[src/rtl/decodificador_complemento_a_1_pkg.sv]
// Shared types and constants for the ones'-complement button decoder.
// Holds the FSM state enum, code/magnitude widths, parameter defaults and the decode helper.
package decodificador_complemento_a_1_pkg;

    typedef enum logic [1:0] {
        IDLE   = 2'd0,
        UPDATE = 2'd1,
        SHOW   = 2'd2
    } estado_t;

    localparam int unsigned CODE_W              = 4;
    localparam int unsigned MAG_W               = 3;
    localparam int unsigned DEBOUNCE_CYCLES_DEF = 12000;
    localparam int unsigned BLINK_HALF_DEF      = 6000000;

    typedef struct packed {
        logic [MAG_W-1:0] mag;
        logic             sign;
        logic             neg_zero;
    } decoded_t;

    // 1111 is negative zero: shown as +0 with its own flag instead of a lit sign.
    function automatic decoded_t decode_c1(input logic [CODE_W-1:0] code);
        decoded_t d;
        d.mag      = '0;
        d.sign     = 1'b0;
        d.neg_zero = 1'b0;
        if (code == '1) begin
            d.neg_zero = 1'b1;
        end else if (code[CODE_W-1]) begin
            d.mag  = ~code[MAG_W-1:0];
            d.sign = 1'b1;
        end else begin
            d.mag = code[MAG_W-1:0];
        end
        return d;
    endfunction

endpackage

[src/rtl/decodificador_complemento_a_1_antirrebote.sv]
// Two-flop synchronizer followed by a consecutive-cycle debouncer for one raw button.
// The debounced level flips only after DEBOUNCE_CYCLES unbroken cycles at the new level.
module antirrebote
    import decodificador_complemento_a_1_pkg::*;
#(
    parameter int unsigned DEBOUNCE_CYCLES = DEBOUNCE_CYCLES_DEF
) (
    input  logic clk,
    input  logic rst,
    input  logic btn,
    output logic db
);

    localparam int unsigned CNT_W = (DEBOUNCE_CYCLES > 1) ? $clog2(DEBOUNCE_CYCLES) : 1;
    localparam logic [CNT_W-1:0] CNT_LAST = CNT_W'(DEBOUNCE_CYCLES - 1);

    logic [1:0]       sync_q, sync_d;
    logic [CNT_W-1:0] cnt_q, cnt_d;
    logic             db_q, db_d;

    always_comb begin
        sync_d = {sync_q[0], btn};
        cnt_d  = cnt_q;
        db_d   = db_q;
        if (sync_q[1] != db_q) begin
            if (cnt_q == CNT_LAST) begin
                db_d  = sync_q[1];
                cnt_d = '0;
            end else begin
                cnt_d = cnt_q + 1'b1;
            end
        end else begin
            // Any glitch back to the accepted level restarts the run.
            cnt_d = '0;
        end
    end

    always_ff @(posedge clk or posedge rst) begin
        if (rst) begin
            sync_q <= '0;
            cnt_q  <= '0;
            db_q   <= 1'b0;
        end else begin
            sync_q <= sync_d;
            cnt_q  <= cnt_d;
            db_q   <= db_d;
        end
    end

    assign db = db_q;

endmodule

[src/rtl/decodificador_complemento_a_1.sv]
// Debounces four buttons into a 4-bit ones'-complement code and shows sign/magnitude on LEDs.
// Optional macro COMPLEMENTO_BLINK_EN makes the sign LED blink while the shown value is negative.
module decodificador_complemento_a_1
    import decodificador_complemento_a_1_pkg::*;
#(
    parameter int unsigned DEBOUNCE_CYCLES = DEBOUNCE_CYCLES_DEF,
    parameter int unsigned BLINK_HALF      = BLINK_HALF_DEF
) (
    input  logic clk,
    input  logic rst,
    input  logic BTN1,
    input  logic BTN2,
    input  logic BTN3,
    input  logic BTN4,
    output logic LED0,
    output logic LED1,
    output logic LED2,
    output logic LED3,
    output logic LED4,
    output logic UPD
);

    if (DEBOUNCE_CYCLES < 1 || BLINK_HALF < 1) begin : g_param_check
        $error("DEBOUNCE_CYCLES and BLINK_HALF must both be at least 1");
    end

    logic [CODE_W-1:0] btn_raw;
    logic [CODE_W-1:0] code;

    assign btn_raw = {BTN4, BTN3, BTN2, BTN1};

    for (genvar i = 0; i < int'(CODE_W); i++) begin : g_antirrebote
        antirrebote #(
            .DEBOUNCE_CYCLES(DEBOUNCE_CYCLES)
        ) u_antirrebote (
            .clk(clk),
            .rst(rst),
            .btn(btn_raw[i]),
            .db (code[i])
        );
    end

    estado_t           state_q, state_d;
    logic [CODE_W-1:0] code_q, code_d;
    logic [MAG_W-1:0]  mag_q, mag_d;
    logic              sign_q, sign_d;
    logic              nz_q, nz_d;
    logic              upd_q, upd_d;
    logic              load;
    decoded_t          dec;

    // Outputs are loaded on the edge that enters UPDATE, so LEDs and UPD change together.
    always_comb begin
        dec     = decode_c1(code);
        load    = 1'b0;
        state_d = state_q;
        case (state_q)
            IDLE:    load = 1'b1;
            UPDATE:  state_d = SHOW;
            SHOW:    load = (code != code_q);
            default: state_d = IDLE;
        endcase
        code_d = code_q;
        mag_d  = mag_q;
        sign_d = sign_q;
        nz_d   = nz_q;
        upd_d  = load;
        if (load) begin
            state_d = UPDATE;
            code_d  = code;
            mag_d   = dec.mag;
            sign_d  = dec.sign;
            nz_d    = dec.neg_zero;
        end
    end

    always_ff @(posedge clk or posedge rst) begin
        if (rst) begin
            state_q <= IDLE;
            code_q  <= '0;
            mag_q   <= '0;
            sign_q  <= 1'b0;
            nz_q    <= 1'b0;
            upd_q   <= 1'b0;
        end else begin
            state_q <= state_d;
            code_q  <= code_d;
            mag_q   <= mag_d;
            sign_q  <= sign_d;
            nz_q    <= nz_d;
            upd_q   <= upd_d;
        end
    end

    assign LED0 = mag_q[0];
    assign LED1 = mag_q[1];
    assign LED2 = mag_q[2];
    assign LED4 = nz_q;
    assign UPD  = upd_q;

`ifdef COMPLEMENTO_BLINK_EN
    localparam int unsigned BLINK_W = (BLINK_HALF > 1) ? $clog2(BLINK_HALF) : 1;
    localparam logic [BLINK_W-1:0] BLINK_LAST = BLINK_W'(BLINK_HALF - 1);

    logic [BLINK_W-1:0] blink_cnt_q, blink_cnt_d;
    logic               led3_q, led3_d;

    // Restart the half-period on every update so a negative value starts lit.
    always_comb begin
        blink_cnt_d = blink_cnt_q;
        led3_d      = led3_q;
        if (load) begin
            blink_cnt_d = '0;
            led3_d      = dec.sign;
        end else if (sign_q) begin
            if (blink_cnt_q == BLINK_LAST) begin
                blink_cnt_d = '0;
                led3_d      = ~led3_q;
            end else begin
                blink_cnt_d = blink_cnt_q + 1'b1;
            end
        end else begin
            blink_cnt_d = '0;
            led3_d      = 1'b0;
        end
    end

    always_ff @(posedge clk or posedge rst) begin
        if (rst) begin
            blink_cnt_q <= '0;
            led3_q      <= 1'b0;
        end else begin
            blink_cnt_q <= blink_cnt_d;
            led3_q      <= led3_d;
        end
    end

    assign LED3 = led3_q;
`else
    assign LED3 = sign_q;
`endif

endmodule

[config.mk]
export PLATFORM = ihp-sg13g2
export DESIGN_NAME = decodificador_complemento_a_1
export DESIGN_NICKNAME = d
export VERILOG_FILES = /design/src/rtl/decodificador_complemento_a_1_pkg.sv /design/src/rtl/decodificador_complemento_a_1_antirrebote.sv /design/src/rtl/decodificador_complemento_a_1.sv
export SDC_FILE = /design/constraint.sdc
export NUM_CORES = 1
export LEC_CHECK = 0
export BUFFER_PORTS_ARGS = -buffer_cell sg13g2_buf_4
export CORE_MARGIN = 20
export CORE_UTILIZATION = 60
export CTS_CLUSTER_DIAMETER = 120
export DETAILED_ROUTE_END_ITERATION = 8
export PLACE_DENSITY = 0.82
export SKIP_LAST_GASP = 1
export SLEW_MARGIN = 30
export SYNTH_ARGS = -nofsm -noshare
export SYNTH_HDL_FRONTEND = slang
export SYNTH_SLANG_ARGS = --single-unit
[constraint.sdc]
create_clock -name clk -period 4.58 [get_ports clk]
set_input_delay 0.687 -clock clk [delete_from_list [all_inputs] [get_ports clk]]
set_output_delay 0.687 -clock clk [all_outputs]
set_load 0.01 [all_outputs]
==> results.txt, run 1 <==
Status: complete, but fails checks
Failing checks: max-fanout violations
Htree depth: 4
Skew final: 4.28 ps
P per Cell Area: 195 nW/um2
Leakage Power: 262 nW
Die area: 21200 um2
Design Power: 1.41 mW
Max stage delay cell, worst path: buf_1
Final antenna-violating net count: 0
Worst-margin pin slew: 365 ps
CTS tree: built
Seq/Total Area, Yosys: 58.4%
IO Pins: 12
P&R area growth vs syn: 8.33%
RePlAce Congestion: 0.466
Initial antenna violation count: 0
Setup crit end kind: async pin
Crit path largest cell delay: 250 ps
Initial core utilization: 62.5%
Setup Slack @ Placement: 2370 ps
Filler Cells Inserted: 471
Largest net degree at the start of global routing: 17
Final Instance Count excl. Fillers: 379
CTS Hold Bufs: 0
CTS buffer count: 17
Fmax: 541 MHz
Number of max-cap violations: 0
Metal3 WL post-DR: 3430 um
Core area: 10700 um2
Slew HR: 85.4%
Die X: 146 um
Final period util: 40.4%
Remaining DRCs: 0
Yosys warns: 1
Synth Register Bits: 80
Post-synthesis simple-gate area fraction: 21.2%
Post-DR vias/cell: 6.28
Routed WL per cell: 22.0 um
Final Hold Vio Count: 0
Mapped Area: 6710 um2
Compound-Gate Fraction of Synth Area: 1.98%
Port Buffers: 11
Most used cell, CP: buf_1
Count of cell types in the netlist: 28
Arrival @ worst endpoint: 2000 ps
Final setup TNS: 0 ps
VDD IR max: 1.25 mV
# Post-CTS Setup Buffers: 0
# clock sinks: 80
Fin crit period: 1850 ps
Worst-path clk slew: 30 ps
Vias in the first global route: 2405
Final Worst Setup Slack: 2730 ps
Share of cells above drive strength 1: 8.18%
Global route overflow: 0
First-pass GRT wire length: 14000 um
WL final: 8330 um
Largest family of logic cells by synthesized area: simple AND/OR/NAND/NOR gates
Fin. max-slew vios: 0
CTS root buf: buf_4
# rows: 27
Clk buf depth: 2
Diodes inserted: 0
Mapped Cells: 343
Unrepaired setup endpoints after global routing: false
Worst hold path class: register to register
Wl on Metal2: 4780 um
Die height: 146 um
Metal4 WL: 122 um
CP Class: primary input to async pin
Worst setup SP type: primary input
Layout Nets: 387
N_taps: 0
Mux cell area share after synthesis: 2.73%
Critical Path Fanout Max: 8
Post-DP HPWL: 5880 um
CTS-repair resized insts: 0
Detailed Routing Iterations Pass 1: 4
Worst skew pair latency: 330 ps
Via Count: 2382
GR Util All Layers: 5.67%
Data required time at the worst endpoint: 4730 ps
Detailed router's first-iteration violation count: 144
Xor/xnor share of the synthesized area: 13.2%
Final setup fails: 0
Final hold slack: 193 ps
Synthesized net count: 349
Pins over their fanout limit: 1
Worst-path cell chain: buf_4 > inv_1 > buf_1 > buf_1 > buf_1 > buf_1 > buf_1
Syn avg cell area: 19.6 um2
Placed Cells incl. Taps: 362
cells in the final DEF (no fill, tap or decap):
master / Yosys / routed
nand3_1: 20 / 20
a21oi_2: 1 / 1
nand4_1: 19 / 19
buf_8: 0 / 16
nand2_2: 1 / 1
and3_1: 1 / 1
o21ai_1: 8 / 8
nor2_1: 65 / 65
nand2b_1: 9 / 9
and4_1: 7 / 7
mux2_2: 1 / 1
dfrbpq_1: 80 / 80
a221oi_1: 1 / 1
and2_1: 3 / 3
buf_1: 2 / 15
mux2_1: 9 / 9
nand2_1: 13 / 13
a21o_1: 1 / 1
or4_1: 3 / 3
nor2b_1: 2 / 2
xor2_1: 29 / 29
nor4_1: 8 / 8
a21oi_1: 2 / 2
buf_4: 1 / 12
nor3_1: 9 / 9
inv_1: 12 / 12
xnor2_1: 32 / 32
flip-flops by register name (all words and copies together), names as in the netlist:
| name | cells |
|---|---|
| LED3 | 1 |
| LED4 | 1 |
| UPD | 1 |
| code_q | 4 |
| g_antirrebote.u_antirrebote.cnt_q | 56 |
| g_antirrebote.u_antirrebote.db | 4 |
| g_antirrebote.u_antirrebote.sync_q | 8 |
| mag_q | 3 |
| state_q | 2 |
cells in the mapped netlist, drive strengths merged:
cell type | count | area [um2]
xor2 | 29 | 421
nand2b | 9 | 81.6
o21ai | 8 | 72.6
buf | 7 | 102
dfrbpq | 80 | 3920
and4 | 7 | 102
a21o | 1 | 12.7
mux2 | 10 | 183
and3 | 1 | 12.7
or4 | 3 | 43.5
nor2 | 65 | 472
nor4 | 8 | 87.1
nand3 | 20 | 181
nand2 | 14 | 105
a21oi | 3 | 32.7
nand4 | 19 | 207
and2 | 3 | 27.2
inv | 12 | 65.3
nor2b | 2 | 18.1
a221oi | 1 | 14.5
nor3 | 9 | 81.6
xnor2 | 32 | 464
report_power, final:
group | switching, mW | internal (mW)
logic | 0.0162 | 0.00872
registers | 0.00765 | 0.954
clock network | 0.165 | 0.263
total | 0.188 | 1.23
area by class of cell:
cell class | count | area, um2 | area share [%]
multi-input cells | 244 | 2620 | 36.1
repair buffers | 26 | 269 | 3.70
flip-flops and latches | 80 | 3920 | 53.9
inverters | 12 | 65.3 | 0.899
clock buffers | 17 | 392 | 5.39
logic make-up (layout without fill, tap and decap cells):
group,count (synthesis),in the layout
mux,10,10
compound gates,13,13
flops,80,80
buf+inv,19,55
xor+xnor,61,61
simple gates,160,160
worst max-delay path, delay by kind of cell:
family / cells / cell delay (ps)
buffers and inverters: 7 / 1310
layer usage:
| metal | GRT usage [%] | up-vias | part of all wire (%) |
|---|---|---|---|
| Metal5 | 0 | - | 0.024 |
| Metal3 | 8.87 | 31 | 41 |
| Metal4 | 0 | 2 | 1.5 |
| Metal2 | 14.5 | 1051 | 57 |
| Metal1 | - | 1298 | - |
stage by stage:
| stage | utilization, % | cell area, um2 |
|---|---|---|
| floorplan | - | 6710 |
| global placement | 64.1 | 6870 |
| detailed placement | 64.1 | 6870 |
| CTS | 67.7 | 7260 |
| global route | 67.7 | 7260 |
| finish | 67.7 | 7260 |
worst paths after layout:
path	start	endpoint	slack, ps	cells past startpoint
setup / recovery	rst	g_antirrebote[3].u_antirrebote.cnt_q[12]	2730	7
hold / removal	g_antirrebote[2].u_antirrebote.sync_q[0]	g_antirrebote[2].u_antirrebote.sync_q[1]	190	0
setup reg to reg	g_antirrebote[2].u_antirrebote.cnt_q[0]	g_antirrebote[2].u_antirrebote.cnt_q[13]	3400	4
hold reg to reg	g_antirrebote[2].u_antirrebote.sync_q[0]	g_antirrebote[2].u_antirrebote.sync_q[1]	190	0
max in group clk	mag_q[2]	LED2	3230	1
min in group asynchronous	rst	g_antirrebote[2].u_antirrebote.cnt_q[0]	690	2
No activity file was read; power rests on OpenSTA's default activity.
==> run 2, diff against run 1 <==
Settings changed: CORE_UTILIZATION 60 to 54, PLACE_DENSITY 0.82 to 0.78.
Clock period 4.58 ns to 1.7 ns, I/O delays scaled along.
==> run 2 against run 1 <==
Net effect:
- the flow still finishes with violations (max-fanout violations)
- die area grew 8.0%
- via count grew 2.1%
- total power grew to 2.7 times the previous value
- critical path type is now register to register
- largest cell class unchanged
==> results.txt, run 2 (same netlist as run 1, synthesis figures left out) <==
Status: complete, but fails checks
Failing checks: max-fanout violations
Fmax: 853 MHz
CTS-repair resized insts: 0
Post-DR vias/cell: 6.30
Final Hold Vio Count: 0
GR Util All Layers: 5.35%
Data required time at the worst endpoint: 1900 ps
Metal3 WL post-DR: 3650 um
Routed WL per cell: 21.8 um
Clk buf depth: 2
Initial antenna violation count: 0
Die X: 151 um
Die height: 151 um
Core area: 11700 um2
Vias in the first global route: 2547
First-pass GRT wire length: 14500 um
Wl on Metal2: 4650 um
Worst setup SP type: register
Share of cells above drive strength 1: 8.29%
Die area: 22900 um2
Via Count: 2432
Crit path largest cell delay: 330 ps
WL final: 8430 um
Arrival @ worst endpoint: 1370 ps
P per Cell Area: 519 nW/um2
Detailed router's first-iteration violation count: 178
Design Power: 3.82 mW
Detailed Routing Iterations Pass 1: 4
Final period util: 69.0%
# rows: 28
Commonest non-fill, non-tap cell in the layout: dfrbpq_1
P&R area growth vs syn: 9.66%
Final setup fails: 0
Layout Nets: 394
Skew final: 4.41 ps
RePlAce Congestion: 0.497
Final antenna-violating net count: 0
Setup Slack @ Placement: 533 ps
# clock sinks: 80
Post-DP HPWL: 6040 um
Leakage Power: 317 nW
Setup crit end kind: register
Worst-path cell chain: and4_1 > nand3_1 > o21ai_1 > nor2_1
Critical Path Fanout Max: 7
Worst skew pair latency: 330 ps
Largest net degree at the start of global routing: 17
Largest register FFs: 56
Pins over their fanout limit: 1
Slew HR: 85.8%
Number of max-cap violations: 0
Unrepaired setup endpoints after global routing: false
Final setup TNS: 0 ps
VDD IR max: 3.98 mV
Remaining DRCs: 0
CTS buffer count: 17
Largest registers: g_antirrebote.u_antirrebote.cnt_q (56), g_antirrebote.u_antirrebote.sync_q (8)
CTS root buf: buf_4
Metal4 WL: 134 um
Worst hold path class: primary input to async pin
Global route overflow: 0
Worst-path clk slew: 30 ps
CP Class: register to register
Most flop-heavy register: g_antirrebote.u_antirrebote.cnt_q
Most frequent cells in the layout: dfrbpq_1 (80), nor2_1 (65), xnor2_1 (32)
N_taps: 0
Port Buffers: 11
Max stage delay cell, worst path: o21ai_1
Initial core utilization: 57.1%
Final Core Density: 62.7%
CTS tree: built
IO Pins: 12
Htree depth: 4
Fin crit period: 1170 ps
Worst-margin pin slew: 355 ps
Fin. max-slew vios: 0
Final Worst Setup Slack: 527 ps
Diodes inserted: 0
[run 2: cell types whose count changed in the layout (fill, tap and decap cells not counted), sizes merged]
cell,delta
dlygate4sd3,+4
buf,+3
[run 2: critical path: cells and delay by family (launching register included)]
kind | cells | cell delay (ps)
AND/OR/NAND/NOR | 3 | 490
AO/OA/AOI/OAI | 1 | 330
flip-flops | 1 | 220
[run 2: repair_timing]
action | 4_1_cts | 5_1_grt
setup buffers | 0 | 0
hold endpoints to repair | 3 | 1
hold buffers | 3 | 1
[run 2: report_power, final]
part | switching (mW) | internal, mW | total (mW)
clock network | 0.446 | 0.708 | 1.15
registers | 0.0201 | 2.57 | 2.59
logic | 0.0462 | 0.0295 | 0.0758
[run 2: worst paths after layout]
path	start	endpoint	slack, ps	depth (start not counted)
worst max-delay path	g_antirrebote[3].u_antirrebote.cnt_q[0]	g_antirrebote[3].u_antirrebote.cnt_q[9]	530	4
worst min-delay path	rst	g_antirrebote[0].u_antirrebote.cnt_q[2]	170	2
worst max register to register	g_antirrebote[3].u_antirrebote.cnt_q[0]	g_antirrebote[3].u_antirrebote.cnt_q[9]	530	4
worst min register to register	g_antirrebote[0].u_antirrebote.sync_q[0]	g_antirrebote[0].u_antirrebote.sync_q[1]	190	0
max in group asynchronous	rst	mag_q[2]	1030	4
min in group clk	g_antirrebote[0].u_antirrebote.sync_q[0]	g_antirrebote[0].u_antirrebote.sync_q[1]	190	0
[run 2: final cells by class]
cell class | instances | area, um2
clock buffer | 17 | 392
fill | 548 | 4380
inverter | 12 | 67.1
timing repair buffer | 33 | 356
multi-input combinational | 244 | 2620
sequential | 80 | 3920
[run 2: per-stage QoR]
stage                     cells  cell area, um2  hold slack, ps
after floorplan             343            6710             184
after global placement      365            6900             185
after detailed placement    365            6900             187
after CTS                   385            7340            2.89
after global routing        386            7350             152
final                       386            7350             171
[run 2: routing by layer]
| layer | vias to the layer above | share of wire [%] | GRT usage [%] |
|---|---|---|---|
| Metal2 | 1086 | 55 | 13.6 |
| Metal5 | - | 0 | 0 |
| Metal4 | 0 | 1.6 | 0.0592 |
| Metal3 | 26 | 43 | 8.40 |
| Metal1 | 1320 | - | - |
==> run 3, diff against run 2 <==
Settings changed: CORE_UTILIZATION 54 to 60, PLACE_DENSITY 0.78 to 0.82.
Clock period 1.7 ns to 1.2 ns, I/O delays scaled along.
==> run 3 against run 2 <==
Net effect:
- the run still ends with max-fanout violations unresolved
- clock skew barely moved
- non-clock buffer count rose by 23
- register-to-register slack got worse by 450 ps
- global-route usage rose by 0.80 points
- first-iteration DRC count fell by 16%
- critical path type unchanged
- critical endpoint is now g_antirrebote[1].u_antirrebote.cnt_q[9]
- largest cell class unchanged
==> results.txt, run 3 (same netlist as run 1, synthesis figures left out) <==
Status: complete, but fails checks
Failing checks: max-fanout violations
Die area: 21200 um2
Clk buf depth: 2
Hold Path Sink: g_antirrebote[2].u_antirrebote.sync_q[1]
Worst hold path class: register to register
Critical Path Fanout Max: 5
Leakage Power: 239 nW
Worst setup SP type: register
R2R cell count: 5
Sw Pwr: 737 uW
N_taps: 0
Layout Nets: 417
Filler Cells Inserted: 495
Die height: 146 um
Pins over their fanout limit: 1
Largest register FFs: 56
Slew HR: 86.8%
P per Cell Area: 719 nW/um2
Fin crit period: 1120 ps
Die X: 146 um
CTS buffer count: 17
Vias in the first global route: 2548
Core area: 10700 um2
Setup crit end kind: register
IO Pins: 12
Via Count: 2514
P&R area growth vs syn: 12.7%
# rows: 27
CTS root buf: buf_4
Diodes inserted: 0
Worst-path clk slew: 30 ps
Post-DR vias/cell: 6.15
Int Pwr: 4.69 mW
Port Buffers: 11
Worst-margin pin slew: 330 ps
# clock sinks: 80
RePlAce Congestion: 0.470
Remaining DRCs: 0
Routed WL per cell: 22.4 um
First-pass GRT wire length: 15000 um
Commonest non-fill, non-tap cell in the layout: dfrbpq_1
Unrepaired setup endpoints after global routing: true
Final period util: 93.4%
Share of cells above drive strength 1: 9.78%
Global route overflow: 0
WL final: 9150 um
Most flop-heavy register: g_antirrebote.u_antirrebote.cnt_q
Combinational fraction of design power: 2.2%
Fmax: 893 MHz
Seq pwr share: 67.6%
Largest net degree at the start of global routing: 17
Largest registers: g_antirrebote.u_antirrebote.cnt_q (56), g_antirrebote.u_antirrebote.sync_q (8)
Initial core utilization: 62.5%
R2r setup slk: 80 ps
Final Hold Vio Count: 0
Switch share: 13.6%
CP Class: register to register
DP Area: 7020 um2
Detailed router's first-iteration violation count: 149
Clk pwr share: 30.2%
Design Area, Final: 7560 um2
GR Util All Layers: 6.15%
Hold Path Cell Cnt: 0
Worst r2r src: g_antirrebote[1].u_antirrebote.cnt_q[9]
Worst skew pair latency: 330 ps
Initial antenna violation count: 0
Final setup TNS: 0 ps
Number of max-cap violations: 0
Skew final: 4.43 ps
Fin. max-slew vios: 0
Post-DP HPWL: 6500 um
Htree depth: 4
Detailed Routing Iterations Pass 1: 4
Final setup fails: 0
Final antenna-violating net count: 0
R2r endpoint: g_antirrebote[1].u_antirrebote.cnt_q[9]
CTS-repair resized insts: 0
VDD IR max: 7.13 mV
CTS tree: built
Most frequent cells in the layout: dfrbpq_1 (80), nor2_1 (65), buf_1 (33)
Arrival @ worst endpoint: 1340 ps
HP Start: g_antirrebote[2].u_antirrebote.sync_q[0]
Data required time at the worst endpoint: 1420 ps
-- run 3: cell types whose count changed in the layout (fill, tap and decap cells not counted) --
| cell | previous run | this run |
|---|---|---|
| buf_1 | 18 | 33 |
| buf_4 | 12 | 13 |
| buf_2 | 0 | 6 |
| buf_8 | 16 | 17 |
-- run 3: critical path, stage by stage (launching register included) --
cell and delay (ps):
dfrbpq_1 230, nand3_1 150, or4_1 260, o21ai_1 170, buf_2 150, nor2_1 50
-- run 3: how the worst max path moves through the flow --
stage	startpoint	to	cells past startpoint
floorplan	rst	LED3	1
global placement	g_antirrebote[2].u_antirrebote.cnt_q[0]	g_antirrebote[2].u_antirrebote.cnt_q[11]	4
detailed placement	g_antirrebote[2].u_antirrebote.cnt_q[0]	g_antirrebote[2].u_antirrebote.cnt_q[11]	4
CTS	g_antirrebote[1].u_antirrebote.cnt_q[9]	g_antirrebote[1].u_antirrebote.cnt_q[9]	5
global route	g_antirrebote[1].u_antirrebote.cnt_q[6]	g_antirrebote[1].u_antirrebote.cnt_q[12]	4
finish	g_antirrebote[1].u_antirrebote.cnt_q[9]	g_antirrebote[1].u_antirrebote.cnt_q[9]	5
-- run 3: routing by layer --
metal / global-route usage, % / wire, um
Metal3: 9.29 / 3740
Metal2: 16.1 / 5190
Metal5: 0 / 0
Metal4: 0 / 213
-- run 3: area by class of cell --
type / count / area (um2) / share of cell area (%)
inverters: 12 / 67.1 / 0.889
multi-input cells: 244 / 2620 / 34.7
clock buffers: 17 / 392 / 5.19
flip-flops and latches: 80 / 3920 / 51.9
repair buffers: 56 / 557 / 7.37
-- run 3: metrics by stage --
| step | utilization, % | cells | power, mW | hold WS (ps) | worst slack [ps] |
|---|---|---|---|---|---|
| 4_1_cts | 69.7 | 401 | 5.46 | 196 | 68.3 |
| 2_1_floorplan | - | 343 | 3.76 | 184 | 116 |
| 5_1_grt | 70.4 | 409 | 5.57 | 196 | -22.1 |
| 3_5_place_dp | 65.5 | 380 | 3.81 | 186 | 82.4 |
| 3_3_place_gp | 65.5 | 380 | 3.81 | 186 | 133 |
| 6_report | 70.4 | 409 | 5.43 | 194 | 79.7 |
-- run 3: timing repair --
action,in CTS,in global routing
hold endpoints to repair,4,0
setup buffers,0,8
setup endpoints to repair,0,11
hold buffers,4,0
-- run 3: power by group through the flow --
stage	Clock [mW]	Combinational (mW)	Sequential, mW
floorplan	0	0.0640	3.70
detailed placement	0	0.109	3.70
global placement	0	0.105	3.70
global route	1.76	0.132	3.67
finish	1.64	0.120	3.67
CTS	1.67	0.118	3.67
